$ cat src/rtl/jt1942_dwnld_pkg.sv
`default_nettype none
// ============================================================================
// Module      : jt1942_dwnld_pkg
// Description : Shared constants, types and decode helpers for the jt1942
//               download stage: PROM map, PROM indices, FSM encoding and the
//               address-region classifier.
// Revision    : 1.0 - initial release
// ============================================================================
package jt1942_dwnld_pkg;

  // PROM area map: the PROMs follow the ROM area directly (end of OBJ region)
  localparam logic [21:0] PROM_START = 22'h3A000;
  localparam logic [8:0]  PROM_LEN   = 9'd256;
  localparam int          PROM_N     = 10;
  localparam logic [21:0] PROM_END   = PROM_START + 22'(PROM_N) * 22'(PROM_LEN);

  // Bit positions inside prom_we; this is the fixed download order
  localparam int PROM_K6  = 0;
  localparam int PROM_D1  = 1;
  localparam int PROM_D2  = 2;
  localparam int PROM_D6  = 3;
  localparam int PROM_E8  = 4;
  localparam int PROM_E9  = 5;
  localparam int PROM_E10 = 6;
  localparam int PROM_F1  = 7;
  localparam int PROM_K3  = 8;
  localparam int PROM_M11 = 9;

  // ROM write FSM
  typedef enum logic [1:0] {
    IDLE  = 2'd0,
    WRITE = 2'd1,
    FLUSH = 2'd2
  } state_t;

  // Region of a download byte
  typedef enum logic [1:0] {
    REGION_ROM  = 2'd0,
    REGION_PROM = 2'd1,
    REGION_NONE = 2'd2
  } region_t;

  function automatic region_t region_of(input logic [21:0] a);
    if (a < PROM_START) begin
      return REGION_ROM;
    end else if (a < PROM_END) begin
      return REGION_PROM;
    end
    return REGION_NONE;
  endfunction

  // Which PROM a byte inside the PROM area belongs to (256 bytes each)
  function automatic logic [3:0] prom_index(input logic [21:0] a);
    return 4'((a - PROM_START) >> 8);
  endfunction

endpackage
`default_nettype wire

$ cat src/rtl/jt1942_dwnld_if.sv
`default_nettype none
// ============================================================================
// Module      : jt1942_dwnld_if
// Description : SDRAM programming bus between the download stage and the
//               SDRAM controller.
//   prog_addr [21:0] : word address
//   prog_data [15:0] : write data (byte replicated on both halves)
//   prog_mask [1:0]  : byte enable, 1 = write (bit0 low/even, bit1 high/odd)
//   prog_we          : write request, held until accepted
//   prog_rdy         : one-cycle accept pulse from the controller
//   master : download stage side; slave : SDRAM controller side
// Revision    : 1.0 - initial release
// ============================================================================
interface jt1942_dwnld_if;
  logic [21:0] prog_addr;
  logic [15:0] prog_data;
  logic [1:0]  prog_mask;
  logic        prog_we;
  logic        prog_rdy;

  modport master (
    output prog_addr,
    output prog_data,
    output prog_mask,
    output prog_we,
    input  prog_rdy
  );

  modport slave (
    input  prog_addr,
    input  prog_data,
    input  prog_mask,
    input  prog_we,
    output prog_rdy
  );
endinterface
`default_nettype wire

$ cat src/rtl/jt1942_dwnld_prom.sv
`default_nettype none
// ============================================================================
// Module      : jt1942_dwnld_prom
// Description : Region decode of the current download address and the
//               registered one-hot PROM write strobe (latency 1).
//   clk, rst        : clock, synchronous active-high reset
//   accept          : a download byte is valid this cycle
//   addr [21:0]     : byte address
//   din  [3:0]      : low nibble of the byte (PROMs are 4 bits wide)
//   region          : combinational region of addr (ROM / PROM / none)
//   prom_addr [7:0] : registered PROM byte address, held until next PROM byte
//   prom_din  [3:0] : registered PROM data, held until next PROM byte
//   prom_we   [9:0] : one-cycle one-hot strobe, bit0 = k6 ... bit9 = m11
// Revision    : 1.0 - initial release
// ============================================================================
module jt1942_dwnld_prom
  import jt1942_dwnld_pkg::*;
(
  input  logic              clk,
  input  logic              rst,
  input  logic              accept,
  input  logic [21:0]       addr,
  input  logic [3:0]        din,
  output region_t           region,
  output logic [7:0]        prom_addr,
  output logic [3:0]        prom_din,
  output logic [PROM_N-1:0] prom_we
);

  logic              prom_byte;
  logic [3:0]        idx;
  logic [PROM_N-1:0] we_next;

  assign region    = region_of(addr);
  assign prom_byte = accept && (region == REGION_PROM);
  assign idx       = prom_index(addr);

  generate
    for (genvar i = 0; i < PROM_N; i++) begin : g_prom_we
      assign we_next[i] = prom_byte && (idx == 4'(i));
    end
  endgenerate

  always_ff @(posedge clk) begin
    if (rst) begin
      prom_we   <= '0;
      prom_addr <= '0;
      prom_din  <= '0;
    end else begin
      prom_we <= we_next;
      if (prom_byte) begin
        prom_addr <= addr[7:0];
        prom_din  <= din;
      end
    end
  end

endmodule
`default_nettype wire

$ cat src/rtl/jt1942_dwnld.sv
`default_nettype none
// ============================================================================
// Module      : jt1942_dwnld
// Description : Download stage for jt1942_game. Turns the ioctl byte stream
//               into SDRAM write requests (ROM area) and PROM write strobes,
//               and produces the busy/done download status.
//   clk, rst          : clock, synchronous active-high reset
//   downloading       : download window from the framework
//   ioctl_wr          : one-cycle byte strobe (used only while downloading)
//   ioctl_addr [21:0] : byte address
//   ioctl_data [7:0]  : byte value
//   prog              : SDRAM programming bus (jt1942_dwnld_if.master)
//   prom_addr [7:0]   : PROM byte address
//   prom_din  [3:0]   : PROM data nibble
//   prom_we   [9:0]   : one-hot PROM strobe
//   dwn_busy          : registered downloading | prog_we
//   dwn_done          : one-cycle pulse when dwn_busy falls
//   overrun           : sticky, a ROM byte was lost
//   cksum [15:0]      : only with JT1942_DWNLD_CKSUM_EN; running byte sum
// Optional feature macro: JT1942_DWNLD_CKSUM_EN
// Revision    : 1.0 - initial release
// ============================================================================
module jt1942_dwnld
  import jt1942_dwnld_pkg::*;
(
  input  logic              clk,
  input  logic              rst,
  input  logic              downloading,
  input  logic              ioctl_wr,
  input  logic [21:0]       ioctl_addr,
  input  logic [7:0]        ioctl_data,
  jt1942_dwnld_if.master    prog,
  output logic [7:0]        prom_addr,
  output logic [3:0]        prom_din,
  output logic [PROM_N-1:0] prom_we,
  output logic              dwn_busy,
  output logic              dwn_done,
  output logic              overrun
`ifdef JT1942_DWNLD_CKSUM_EN
  ,
  output logic [15:0]       cksum
`endif
);

  state_t      state, state_next;
  region_t     region;
  logic        accept;
  logic        rom_byte;
  logic        load;      // capture the current ROM byte into the request
  logic        drop;      // ROM byte arrives while the request is still pending
  logic        dl_q;
  logic        dl_rise;
  logic        busy_next;
  logic [21:0] wr_addr;
  logic [15:0] wr_data;
  logic [1:0]  wr_mask;

  assign accept  = downloading && ioctl_wr;
  assign dl_rise = downloading && !dl_q;

  jt1942_dwnld_prom u_prom (
    .clk       (clk),
    .rst       (rst),
    .accept    (accept),
    .addr      (ioctl_addr),
    .din       (ioctl_data[3:0]),
    .region    (region),
    .prom_addr (prom_addr),
    .prom_din  (prom_din),
    .prom_we   (prom_we)
  );

  assign rom_byte = accept && (region == REGION_ROM);

  // ---------------------------------------------------------------------
  // ROM write FSM. WRITE and FLUSH share the acceptance handling; FLUSH
  // only marks that the download window closed with a request pending.
  // ---------------------------------------------------------------------
  always_ff @(posedge clk) begin
    if (rst) begin
      state <= IDLE;
    end else begin
      state <= state_next;
    end
  end

  always_comb begin
    state_next = state;
    load       = 1'b0;
    drop       = 1'b0;
    case (state)
      IDLE: begin
        if (rom_byte) begin
          load       = 1'b1;
          state_next = WRITE;
        end
      end
      WRITE, FLUSH: begin
        if (prog.prog_rdy) begin
          // A byte landing in the accept cycle is chained without a gap
          if (rom_byte) begin
            load       = 1'b1;
            state_next = WRITE;
          end else begin
            state_next = IDLE;
          end
        end else if (rom_byte) begin
          drop = 1'b1;
        end else if (!downloading) begin
          state_next = FLUSH;
        end
      end
      default: state_next = IDLE;
    endcase
  end

  assign prog.prog_we   = (state != IDLE);
  assign prog.prog_addr = wr_addr;
  assign prog.prog_data = wr_data;
  assign prog.prog_mask = wr_mask;

  // Request fields and status
  assign busy_next = downloading || prog.prog_we;

  always_ff @(posedge clk) begin
    if (rst) begin
      wr_addr  <= '0;
      wr_data  <= '0;
      wr_mask  <= '0;
      overrun  <= 1'b0;
      dl_q     <= 1'b0;
      dwn_busy <= 1'b0;
      dwn_done <= 1'b0;
    end else begin
      if (load) begin
        wr_addr <= {1'b0, ioctl_addr[21:1]};
        wr_data <= {ioctl_data, ioctl_data};
        wr_mask <= ioctl_addr[0] ? 2'b10 : 2'b01;
      end
      // A lost byte wins over the clear so it is never hidden
      if (drop) begin
        overrun <= 1'b1;
      end else if (dl_rise) begin
        overrun <= 1'b0;
      end
      dl_q     <= downloading;
      dwn_busy <= busy_next;
      dwn_done <= dwn_busy && !busy_next;
    end
  end

`ifdef JT1942_DWNLD_CKSUM_EN
  // Sum of bytes that actually reached ROM or PROM; restarts per download
  logic [15:0] cksum_base;
  logic        counted;

  assign cksum_base = dl_rise ? 16'd0 : cksum;
  assign counted    = load || (accept && (region == REGION_PROM));

  always_ff @(posedge clk) begin
    if (rst) begin
      cksum <= '0;
    end else if (counted) begin
      cksum <= cksum_base + 16'(ioctl_data);
    end else begin
      cksum <= cksum_base;
    end
  end
`endif

endmodule
`default_nettype wire

$ cat src/flat_wrapper.sv
// flat-port wrapper written by rule: the top's interface ports become plain ports
module jt1942_dwnld_flat import jt1942_dwnld_pkg::*;
  (clk, rst, downloading, ioctl_wr, ioctl_addr, ioctl_data, prom_addr, prom_din, prom_we, dwn_busy, dwn_done, overrun, prog_prog_addr, prog_prog_data, prog_prog_mask, prog_prog_we, prog_prog_rdy);
  jt1942_dwnld_if prog_i ();
  input  logic clk;
  input  logic rst;
  input  logic downloading;
  input  logic ioctl_wr;
  input  logic [21:0] ioctl_addr;
  input  logic [7:0] ioctl_data;
  output logic [7:0] prom_addr;
  output logic [3:0] prom_din;
  output logic [PROM_N-1:0] prom_we;
  output logic dwn_busy;
  output logic dwn_done;
  output logic overrun;
  output wire logic [$bits(prog_i.prog_addr)-1:0] prog_prog_addr;
  output wire logic [$bits(prog_i.prog_data)-1:0] prog_prog_data;
  output wire logic [$bits(prog_i.prog_mask)-1:0] prog_prog_mask;
  output wire logic [$bits(prog_i.prog_we)-1:0] prog_prog_we;
  input wire logic [$bits(prog_i.prog_rdy)-1:0] prog_prog_rdy;
  assign prog_prog_addr = prog_i.prog_addr;
  assign prog_prog_data = prog_i.prog_data;
  assign prog_prog_mask = prog_i.prog_mask;
  assign prog_prog_we = prog_i.prog_we;
  assign prog_i.prog_rdy = prog_prog_rdy;
  jt1942_dwnld u_core (.clk(clk), .rst(rst), .downloading(downloading), .ioctl_wr(ioctl_wr), .ioctl_addr(ioctl_addr), .ioctl_data(ioctl_data), .prog(prog_i), .prom_addr(prom_addr), .prom_din(prom_din), .prom_we(prom_we), .dwn_busy(dwn_busy), .dwn_done(dwn_done), .overrun(overrun));
endmodule
$ cat config.mk
export PLATFORM = ihp-sg13g2
export DESIGN_NAME = jt1942_dwnld_flat
export DESIGN_NICKNAME = d
export VERILOG_FILES = /design/src/rtl/jt1942_dwnld_pkg.sv /design/src/rtl/jt1942_dwnld_if.sv /design/src/rtl/jt1942_dwnld_prom.sv /design/src/rtl/jt1942_dwnld.sv /design/src/flat_wrapper.sv
export SDC_FILE = /design/constraint.sdc
export NUM_CORES = 1
export LEC_CHECK = 0
export BUFFER_PORTS_ARGS = -buffer_cell sg13g2_buf_4
export CELL_PAD_IN_SITES_DETAIL_PLACEMENT = 0
export CELL_PAD_IN_SITES_GLOBAL_PLACEMENT = 1
export CORE_MARGIN = 22
export CORE_UTILIZATION = 41
export DETAILED_ROUTE_END_ITERATION = 7
export PLACE_DENSITY_LB_ADDON = 0.1
export SLEW_MARGIN = 20
export SYNTH_ARGS = -nofsm -noshare
export SYNTH_HDL_FRONTEND = slang
export SYNTH_SLANG_ARGS = --single-unit
$ cat constraint.sdc
create_clock -name clk -period 1.49 [get_ports clk]
set_clock_uncertainty 0.15 [all_clocks]
set_input_delay 0.149 -clock clk [delete_from_list [all_inputs] [get_ports clk]]
set_output_delay 0.149 -clock clk [all_outputs]
set_load 0.03 [all_outputs]
; ---- After elaboration in Yosys (flattened, before gate mapping)
; Index checks and enable logic that the tools add are counted.
; W data, S select, Z words.
[word_totals]
register_bits = 67
in_bits = 35
[classes]
addsub = 1
n_lt_le_gt_ge = 2
n_eq_ne = 15
n_mux = 19
reduce_logical = 25
[ops]
columns = op, count
row1 = $lt A22 B18 Y1 const B, 2
row2 = $eq A4 B3 Y1 const B, 4
row3 = $mux W2, 8
row4 = $logic_and A1 B1 Y1, 15
row5 = $sub A12 B1 Y12 const B, 1
row6 = $mux W1, 9
row7 = $eq A4 B2 Y1 const B, 2
row8 = $eq A4 B4 Y1 const B, 2
row9 = $ne A3 B3 Y1 const B, 2
row10 = $eq A2 B1 Y1 const B, 2
row11 = $eq A4 B1 Y1 const B, 1
row12 = $logic_not A2 Y1, 2
row13 = $logic_not A4 Y1, 1
row14 = $pmux W2 S2, 1
row15 = $reduce_bool A2 Y1, 2
row16 = $reduce_and A3 Y1, 1
row17 = $eq A2 B2 Y1 const B, 1
row18 = $logic_not A1 Y1, 2
row19 = $ne A2 B1 Y1 const B, 1
row20 = $pmux W1 S2, 1
row21 = $reduce_or A2 Y1, 1
row22 = $logic_or A1 B1 Y1, 1

; ---- Logic depth before layout (Yosys ltp)
; Gate-level depths: netlist of the first run.
[logic_depth]
ltp_word = 10
depth_mapped = 7
ltp_nobuf = 4

; ---- By module
; A second synthesis of the first run with hierarchy kept.
[unflattened]
hier_cells = 285
hier_area_um2 = 5053.1
[modules_own_cells]
columns = mod, instances, cells_per_inst, area_per_inst_um2
row1 = jt1942_dwnld, 1, 185, 3209.7
row2 = jt1942_dwnld_prom, 1, 100, 1843.4

; ---- Worst setup path after synthesis of the first run
; No wires, ideal clock.
[synth_timing]
kind = input to register
startpoint = input port ioctl_addr[18]
endpoint = register u_core.u_prom.prom_addr[6]
arrival_ns = 0.946
required_ns = 1.218
path_slack_ns = 0.272
cell_stages = 6
path_buffers = 2
cell_sequence = nor4_2 -> and3_1 -> buf_8 -> and4_2 -> buf_8 -> mux2_1
[synth_via]
elab_chain_len = 6
word_cells_on_any_way = 8
[synth_rtl]
columns = item, line
row1 = "start, declared", flat_wrapper.sv:9  ; input logic [21:0] ioctl_addr;
row2 = $lt A22 B18 Y1, jt1942_dwnld_pkg.sv:46  ; end else if (a < PROM_END) begin
row3 = $mux W1, jt1942_dwnld_pkg.sv:46
row4 = $mux W1, jt1942_dwnld_pkg.sv:44  ; if (a < PROM_START) begin
row5 = $mux W2 (*), jt1942_dwnld_pkg.sv:49  ; return REGION_NONE;
row6 = $eq A2 B1 Y1 (*), jt1942_dwnld_prom.sv:35  ; assign prom_byte = accept && (region == REGION_PROM);
row7 = $logic_and A1 B1 Y1 (*), jt1942_dwnld_prom.sv:35
row8 = "end signal, assigned", jt1942_dwnld_prom.sv:52  ; prom_addr <= addr[7:0];
row9 = "end, declared", jt1942_dwnld_prom.sv:25  ; output logic [7:0] prom_addr,
; Every way passes the cells marked *; elsewhere a longest branch is shown, timed or not.
; A chain may end at the register's enable or synchronous reset.

; ---- Worst setup path after layout of the first run
[layout_timing]
startpoint = input port ioctl_addr[13]
endpoint = register u_core.u_prom.prom_we[0]
[layout_via]
elab_chain_len = 7
word_cells_on_any_way = 9
[layout_rtl]
columns = item, line
row1 = $lt A22 B18 Y1, jt1942_dwnld_pkg.sv:46
row2 = $mux W1, jt1942_dwnld_pkg.sv:46
row3 = $mux W1, jt1942_dwnld_pkg.sv:44
row4 = $mux W2 (*), jt1942_dwnld_pkg.sv:49
row5 = $eq A2 B1 Y1 (*), jt1942_dwnld_prom.sv:35
row6 = $logic_and A1 B1 Y1 (*), jt1942_dwnld_prom.sv:35
row7 = $logic_and A1 B1 Y1 (*), jt1942_dwnld_prom.sv:40  ; assign we_next[i] = prom_byte && (idx == 4'(i));
row8 = "end signal, assigned", jt1942_dwnld_prom.sv:50  ; prom_we <= we_next;
row9 = "end, declared", jt1942_dwnld_prom.sv:27  ; output logic [PROM_N-1:0] prom_we
; Marked as above.

==> results of run 1 <==
layout by cell type (no fill, tap or decap), drive strengths merged:
cell type,instances
buf,141
nor2b,64
dfrbpq,59
tiehi,59
mux2,39
dlygate4sd3,33
nor2,15
inv,9
and3,8
nor4,5
nand3,4
nor3,4
a21oi,3
nand2,3
or2,2
o21ai,2
nand4,2
nand2b,1
and2,1
and4,1
nand3b,1
xnor2,1
tielo,1
logic make-up after synthesis:
kind of cell	after synthesis	share of synthesized area
flops	59	0.574
compound gates	5	0.00901
mux	39	0.141
other cells	2	0.00288
buf+inv	28	0.0641
xor+xnor	1	0.00288
simple gates	111	0.206
flip-flops by register name, summed over array words and instances (netlist names):
register / cells
u_core.dl_q: 1
u_core.prog.prog_mask: 2
u_core.state: 2
u_core.u_prom.prom_din: 4
u_core.prog.prog_data: 8
u_core.dwn_busy: 1
u_core.prog.prog_addr: 21
u_core.u_prom.prom_addr: 8
u_core.dwn_done: 1
u_core.u_prom.prom_we: 10
u_core.overrun: 1
stage by stage:
step	instance area, sq um	utilization
after detailed placement	6780	0.560
final	7750	0.641
after floorplan	5460	-
after global routing	7750	0.641
after CTS	7740	0.639
after global placement	6780	0.560
worst paths after layout:
path / end / startpoint / slack (ns) / cells past startpoint
worst max-delay path: u_core.u_prom.prom_we[0] / ioctl_addr[13] / 0.08 / 6
worst min-delay path: u_core.u_prom.prom_we[7] / ioctl_addr[16] / 0.03 / 5
worst max register to register: u_core.prog.prog_addr[13] / u_core.state[0] / 0.25 / 5
worst min register to register: u_core.dwn_done / u_core.dwn_busy / 0.13 / 1
repair_timing:
item / 4_1_cts / 5_1_grt
setup endpoints to repair: 0 / 1
setup buffers: 0 / 2
endpoints found under the hold margin: 54 / 0
hold buffers: 33 / 0
cell type report:
class / count / area [sq um]
Clock buffer: 17 / 392
Timing Repair Buffer: 157 / 2180
Clock inverter: 5 / 27.2
Fill cell: 607 / 4350
Multi-Input combinational cell: 156 / 1810
Sequential cell: 59 / 2890
Tie cell: 60 / 435
Inverter: 4 / 21.8
power breakdown:
group	internal (mW)	switching, mW
clock network	0.816	0.447
logic	0.123	0.0886
registers	2.15	0.00287
worst reg2reg max path, stage delays in order, from the launching register on:
cell and delay [ns]:
dfrbpq_1 0.20, nand2b_1 0.09, a21oi_1 0.11, and3_1 0.21, buf_2 0.18, mux2_1 0.18
layer usage:
| metal | routed length, um | share of wire | vias up |
|---|---|---|---|
| Metal1 | - | - | 1214 |
| Metal2 | 5750 | 0.56 | 913 |
| Metal3 | 4550 | 0.44 | 10 |
| Metal4 | 29 | 0.0028 | 0 |
| Metal5 | 0 | 0 | - |
==> results.cfg, run 1 <==
[status]
status = complete, but fails checks
failed_checks = fanout limit

[synth]
ys_ff_latch = 59
synth_top_flop_cell = dfrbpq_1
synth_area_sq_mm = 0.00504
synth_cell_types = 28
syn_avg_cell_area_sq_um = 20.6
synth_top_area_share = 0.574
yosys-top-cells-area = dfrbpq_1, mux2_1, nor2b_1
yosysMostFrequentCell = nor2b_1
synth_area_leader_cell = dfrbpq_1
ys_seq_area_frac = 0.574
synth_top_cells_by_count = nor2b_1, dfrbpq_1, mux2_1
postSynthCellCount = 245
yosysWarnings = 1

[sta]
finalCriticalPeriod_ns = 1.41
maxSlewHeadroom = 0.921
hold_slack_ns = 0.0266
rsz0062_at_grt = false
worstMarginPinSlew_ns = 0.197
max_clock_freq_ghz = 0.707
fin_crit_sh = 0.949
drv_fanout = 1
finalMaxSlewViolations = 0
finalSetupViolations = 0
finalSetupTns_ns = 0
hold_viol = 0
timing.final.ws_setup_ns = 0.0755

[floorplanning]
nWellTaps = 0
die_w_um = 155
coreArea_sq_mm = 0.0121
dieArea_sq_mm = 0.0240
rows = 29
initial_core_util = 0.416
die_y_um = 155
io_pins = 101

[placement]
gp_congestion = 0.527
place_hpwl_um = 8290
portBuffers = 99
dp_cells = 401
place_ws_ns = 0.0538

[power_and_ir_drop]
power.leakage_nw = 337
power.total_mw = 3.63
pwr_density_cell_mw_per_mm2 = 468
irDropWorstVdd_mv = 4.62

[grt]
grt-busiest-layer = Metal2
grt-ovfl-total = 0
grt_pass1_vias = 2394
metal4_usage = 0
antenna_found_initial = 0
grt_max_degree = 17
track_usage = 0.0615
grt_pass1_wl_um = 16000
use_metal2 = 0.157
use_metal3 = 0.0963

[clock_tree]
clkLatencyLatePin_ns = 0.33
tritoncts = built
cts-root-buf = buf_4
h-tree-depth = 4
numCtsBuffers = 17
cts_resized = 0
clkTransAtPathRegs_ns = 0.03
max-clock-path-buffers = 2
cts_sinks = 59

[critical_path]
path_delay_family = buffers and inverters
cpMaxStageDelayCell = dlygate4sd3_1
cp_num_buf_inv = 3
critical-path-max-stage-delay_ns = 0.41
crit_top_cell = dlygate4sd3_1
worstPathRequired_ns = 1.55
critPathCaptureType = register
crit_type = in2reg
arrival_ns = 1.47
startpoint_type = primary input
path_cells = dlygate4sd3_1 -> buf_4 -> and3_2 -> nand4_1 -> nor4_1 -> dlygate4sd3_1
crit_path_max_fanout = 4

[route]
drcViolationCount = 0
ant_nets = 0
totalWireLength_um = 10300
initialDrtViolationCount = 57
wl_per_cell_um = 22.5
via_count = 2137
avgViaCountPerCell = 4.67
dr.pass1.iters = 4

[finish]
antenna_cells = 0
final_cells = 458
syn_to_final_growth_pct = 53.9
fin_nets = 490
drive_gt1_frac = 0.271

[run]
maxCapViolations = 0

[min_path]
min_path_type = in2reg
Power figures use the tool's default switching activity.
==> inputs of run 2 (changes only) <==
--- a/config.mk
+++ b/config.mk
@@ -5,11 +5,12 @@
 export SDC_FILE = /design/constraint.sdc
 export NUM_CORES = 1
 export LEC_CHECK = 0
+export ABC_AREA = 1
 export BUFFER_PORTS_ARGS = -buffer_cell sg13g2_buf_4
 export CELL_PAD_IN_SITES_DETAIL_PLACEMENT = 0
 export CELL_PAD_IN_SITES_GLOBAL_PLACEMENT = 1
 export CORE_MARGIN = 22
-export CORE_UTILIZATION = 41
+export CORE_UTILIZATION = 39
 export DETAILED_ROUTE_END_ITERATION = 7
 export PLACE_DENSITY_LB_ADDON = 0.1
 export SLEW_MARGIN = 20
==> run 2 against run 1 <==
Compared with the run above:
- the flow still finishes with violations (fanout limit)
- final cell count is 5.2% higher
- register-to-register slack worse by 0.11 ns
- setup slack better by 0.051 ns
- via count is 8.8% higher
- critical path depth is 3 higher
- core utilization is 1.8 points lower
- total power hardly changed
- largest cell class unchanged
- largest power group unchanged
==> results.cfg, run 2 <==
[floorplanning]
initial_core_util = 0.397
coreArea_sq_mm = 0.0122
io_pins = 101
rows = 29
nWellTaps = 0
die_y_um = 155
die_w_um = 155
dieArea_sq_mm = 0.0241

[finish]
final_cell_mix = buf_4, dfrbpq_1, tiehi
antenna_cells = 0
fin_nets = 514
layout_commonest_cell = buf_4
syn_to_final_growth_pct = 57.1
fin_area_sq_mm = 0.00757
drive_gt1_frac = 0.344
largest_reg_flops = 21
final_util = 0.623

[synth]
synth_cell_types = 24
postSynthCellCount = 272
syn_avg_cell_area_sq_um = 17.7
synth_xor_area_frac = 0
synth_area_sq_mm = 0.00482
synth_area_leader_cell = dfrbpq_1
synth_top_area_share = 0.600
synth_comb_area_leader = simple AND/OR/NAND/NOR gates
ys_seq_area_frac = 0.600
yosysMostFrequentCell = dfrbpq_1
synth_compound_area_frac = 0.0866
synth_top_cells_by_count = dfrbpq_1, nor2_1, nand2_1
ys_ff_latch = 59
synth_top_flop_cell = dfrbpq_1
yosysWarnings = 1
yosys.area_share.simple = 0.248
yosys-top-cells-area = dfrbpq_1, nor2_1, a21oi_2
muxShareOfSynthArea = 0

[status]
status = complete, but fails checks
failed_checks = fanout limit

[clock_tree]
cts_sinks = 59
max-clock-path-buffers = 2
clkTransAtPathRegs_ns = 0.03
numCtsBuffers = 17
h-tree-depth = 4
clkLatencyLatePin_ns = 0.32
tritoncts = built
cts_setup_buffers = 0
cts-root-buf = buf_4

[sta]
maxSlewHeadroom = 0.872
max_clock_freq_ghz = 0.733
rsz0062_at_grt = false
worstMarginPinSlew_ns = 0.321
finalCriticalPeriod_ns = 1.36
hold_viol = 0
fin_crit_sh = 0.915
finalMaxSlewViolations = 0
finalSetupTns_ns = 0
drv_fanout = 1
finalSetupViolations = 0

[route]
dr.pass1.iters = 4
via_count = 2325
wl_per_cell_um = 22.9
avgViaCountPerCell = 4.82
ant_nets = 0
drcViolationCount = 0
totalWireLength_um = 11100
initialDrtViolationCount = 77

[min_path]
min_path_type = in2reg

[power_and_ir_drop]
seqPwrFrac = 0.594
power_switching_share = 0.152
power.switching_mw = 0.550
power.total_mw = 3.63
power_frac_clock = 0.350
pwr_density_cell_mw_per_mm2 = 479
irDropWorstVdd_mv = 5.76
combPwrFrac = 0.056
p_int_mw = 3.08
power.leakage_nw = 343

[critical_path]
worstPathRequired_ns = 1.54
crit_type = in2reg
crit_top_cell = nor2_1
critical-path-max-stage-delay_ns = 0.35
crit_path_max_fanout = 7
path_cells = dlygate4sd3_1 -> buf_4 -> nand3_1 -> nor2_1 -> nor2_1 -> o21ai_1 -> buf_1 -> nand2_1 -> a21oi_2
arrival_ns = 1.41
path_delay_family = buffers and inverters
critPathCaptureType = register
cpMaxStageDelayCell = dlygate4sd3_1
cp_num_buf_inv = 3
startpoint_type = primary input

[grt]
grt-ovfl-total = 0
grt_pass1_wl_um = 17500
grt_max_degree = 17
antenna_found_initial = 0
grt_pass1_vias = 2621
track_usage = 0.0669

[run]
maxCapViolations = 0

[placement]
gp_congestion = 0.528
portBuffers = 99
place_hpwl_um = 8700
dpl-instance-area_sq_mm = 0.00661
## run 2: per-layer routing
metal / global-route usage / vias up / wire, um
Metal5: 0 / - / 0
Metal4: 0 / 0 / 156
Metal3: 0.105 / 20 / 4840
Metal2: 0.171 / 1028 / 6060
Metal1: - / 1277 / -
## run 2: through the flow
step,instances,hold slack (ns),setup WS [ns]
2_1_floorplan,330,0.0577,0.331
3_3_place_gp,427,0.127,0.182
3_5_place_dp,427,0.131,0.143
4_1_cts,482,0.00574,0.0976
5_1_grt,482,0.0156,0.000823
6_report,482,0.00833,0.126
## run 2: area by class of cell
type,count,area [sq um]
clock inverters,5,27.2
tie cells,60,435
inverters,14,87.1
fillers,638,4580
multi-input cells,175,1610
flip-flops and latches,59,2890
repair buffers,152,2130
clock buffers,17,392
## run 2: worst paths after layout
kind / cells after the start / end / slack [ns] / from
max: 9 / u_core.prog.prog_addr[2] / 0.13 / ioctl_addr[16]
min: 7 / u_core.overrun / 0.008 / ioctl_wr
max reg2reg: 7 / u_core.prog.prog_addr[2] / 0.14 / u_core.state[0]
min reg2reg: 1 / u_core.prog.prog_addr[18] / 0.14 / u_core.prog.prog_addr[18]
## run 2: kinds of logic after synthesis
kind of cell / Yosys count
buffers and inverters: 36
other: 2
AO/OA/AOI/OAI: 34
flip-flops: 59
AND/OR/NAND/NOR: 141
## run 2: tightest hold or removal path: stages
cell     delay, ns
buf_4         0.06
nand2_1       0.03
inv_1         0.03
nand3_1       0.04
nor2_1        0.04
nand2_1       0.04
a21oi_1       0.05
## run 2: what timing repair did
item,4_1_cts,5_1_grt
endpoints found under the setup margin,0,0
hold buffers,33,0
resized for setup,0,0
hold endpoints to repair,55,0
## run 2: power by group through the flow
stage / Sequential (mW) / Combinational [mW] / Clock (mW)
6_report: 2.16 / 0.203 / 1.27
5_1_grt: 2.15 / 0.222 / 1.36
4_1_cts: 2.16 / 0.202 / 1.30
3_5_place_dp: 2.18 / 0.146 / 0
3_3_place_gp: 2.18 / 0.146 / 0
2_1_floorplan: 2.18 / 0.0564 / 0
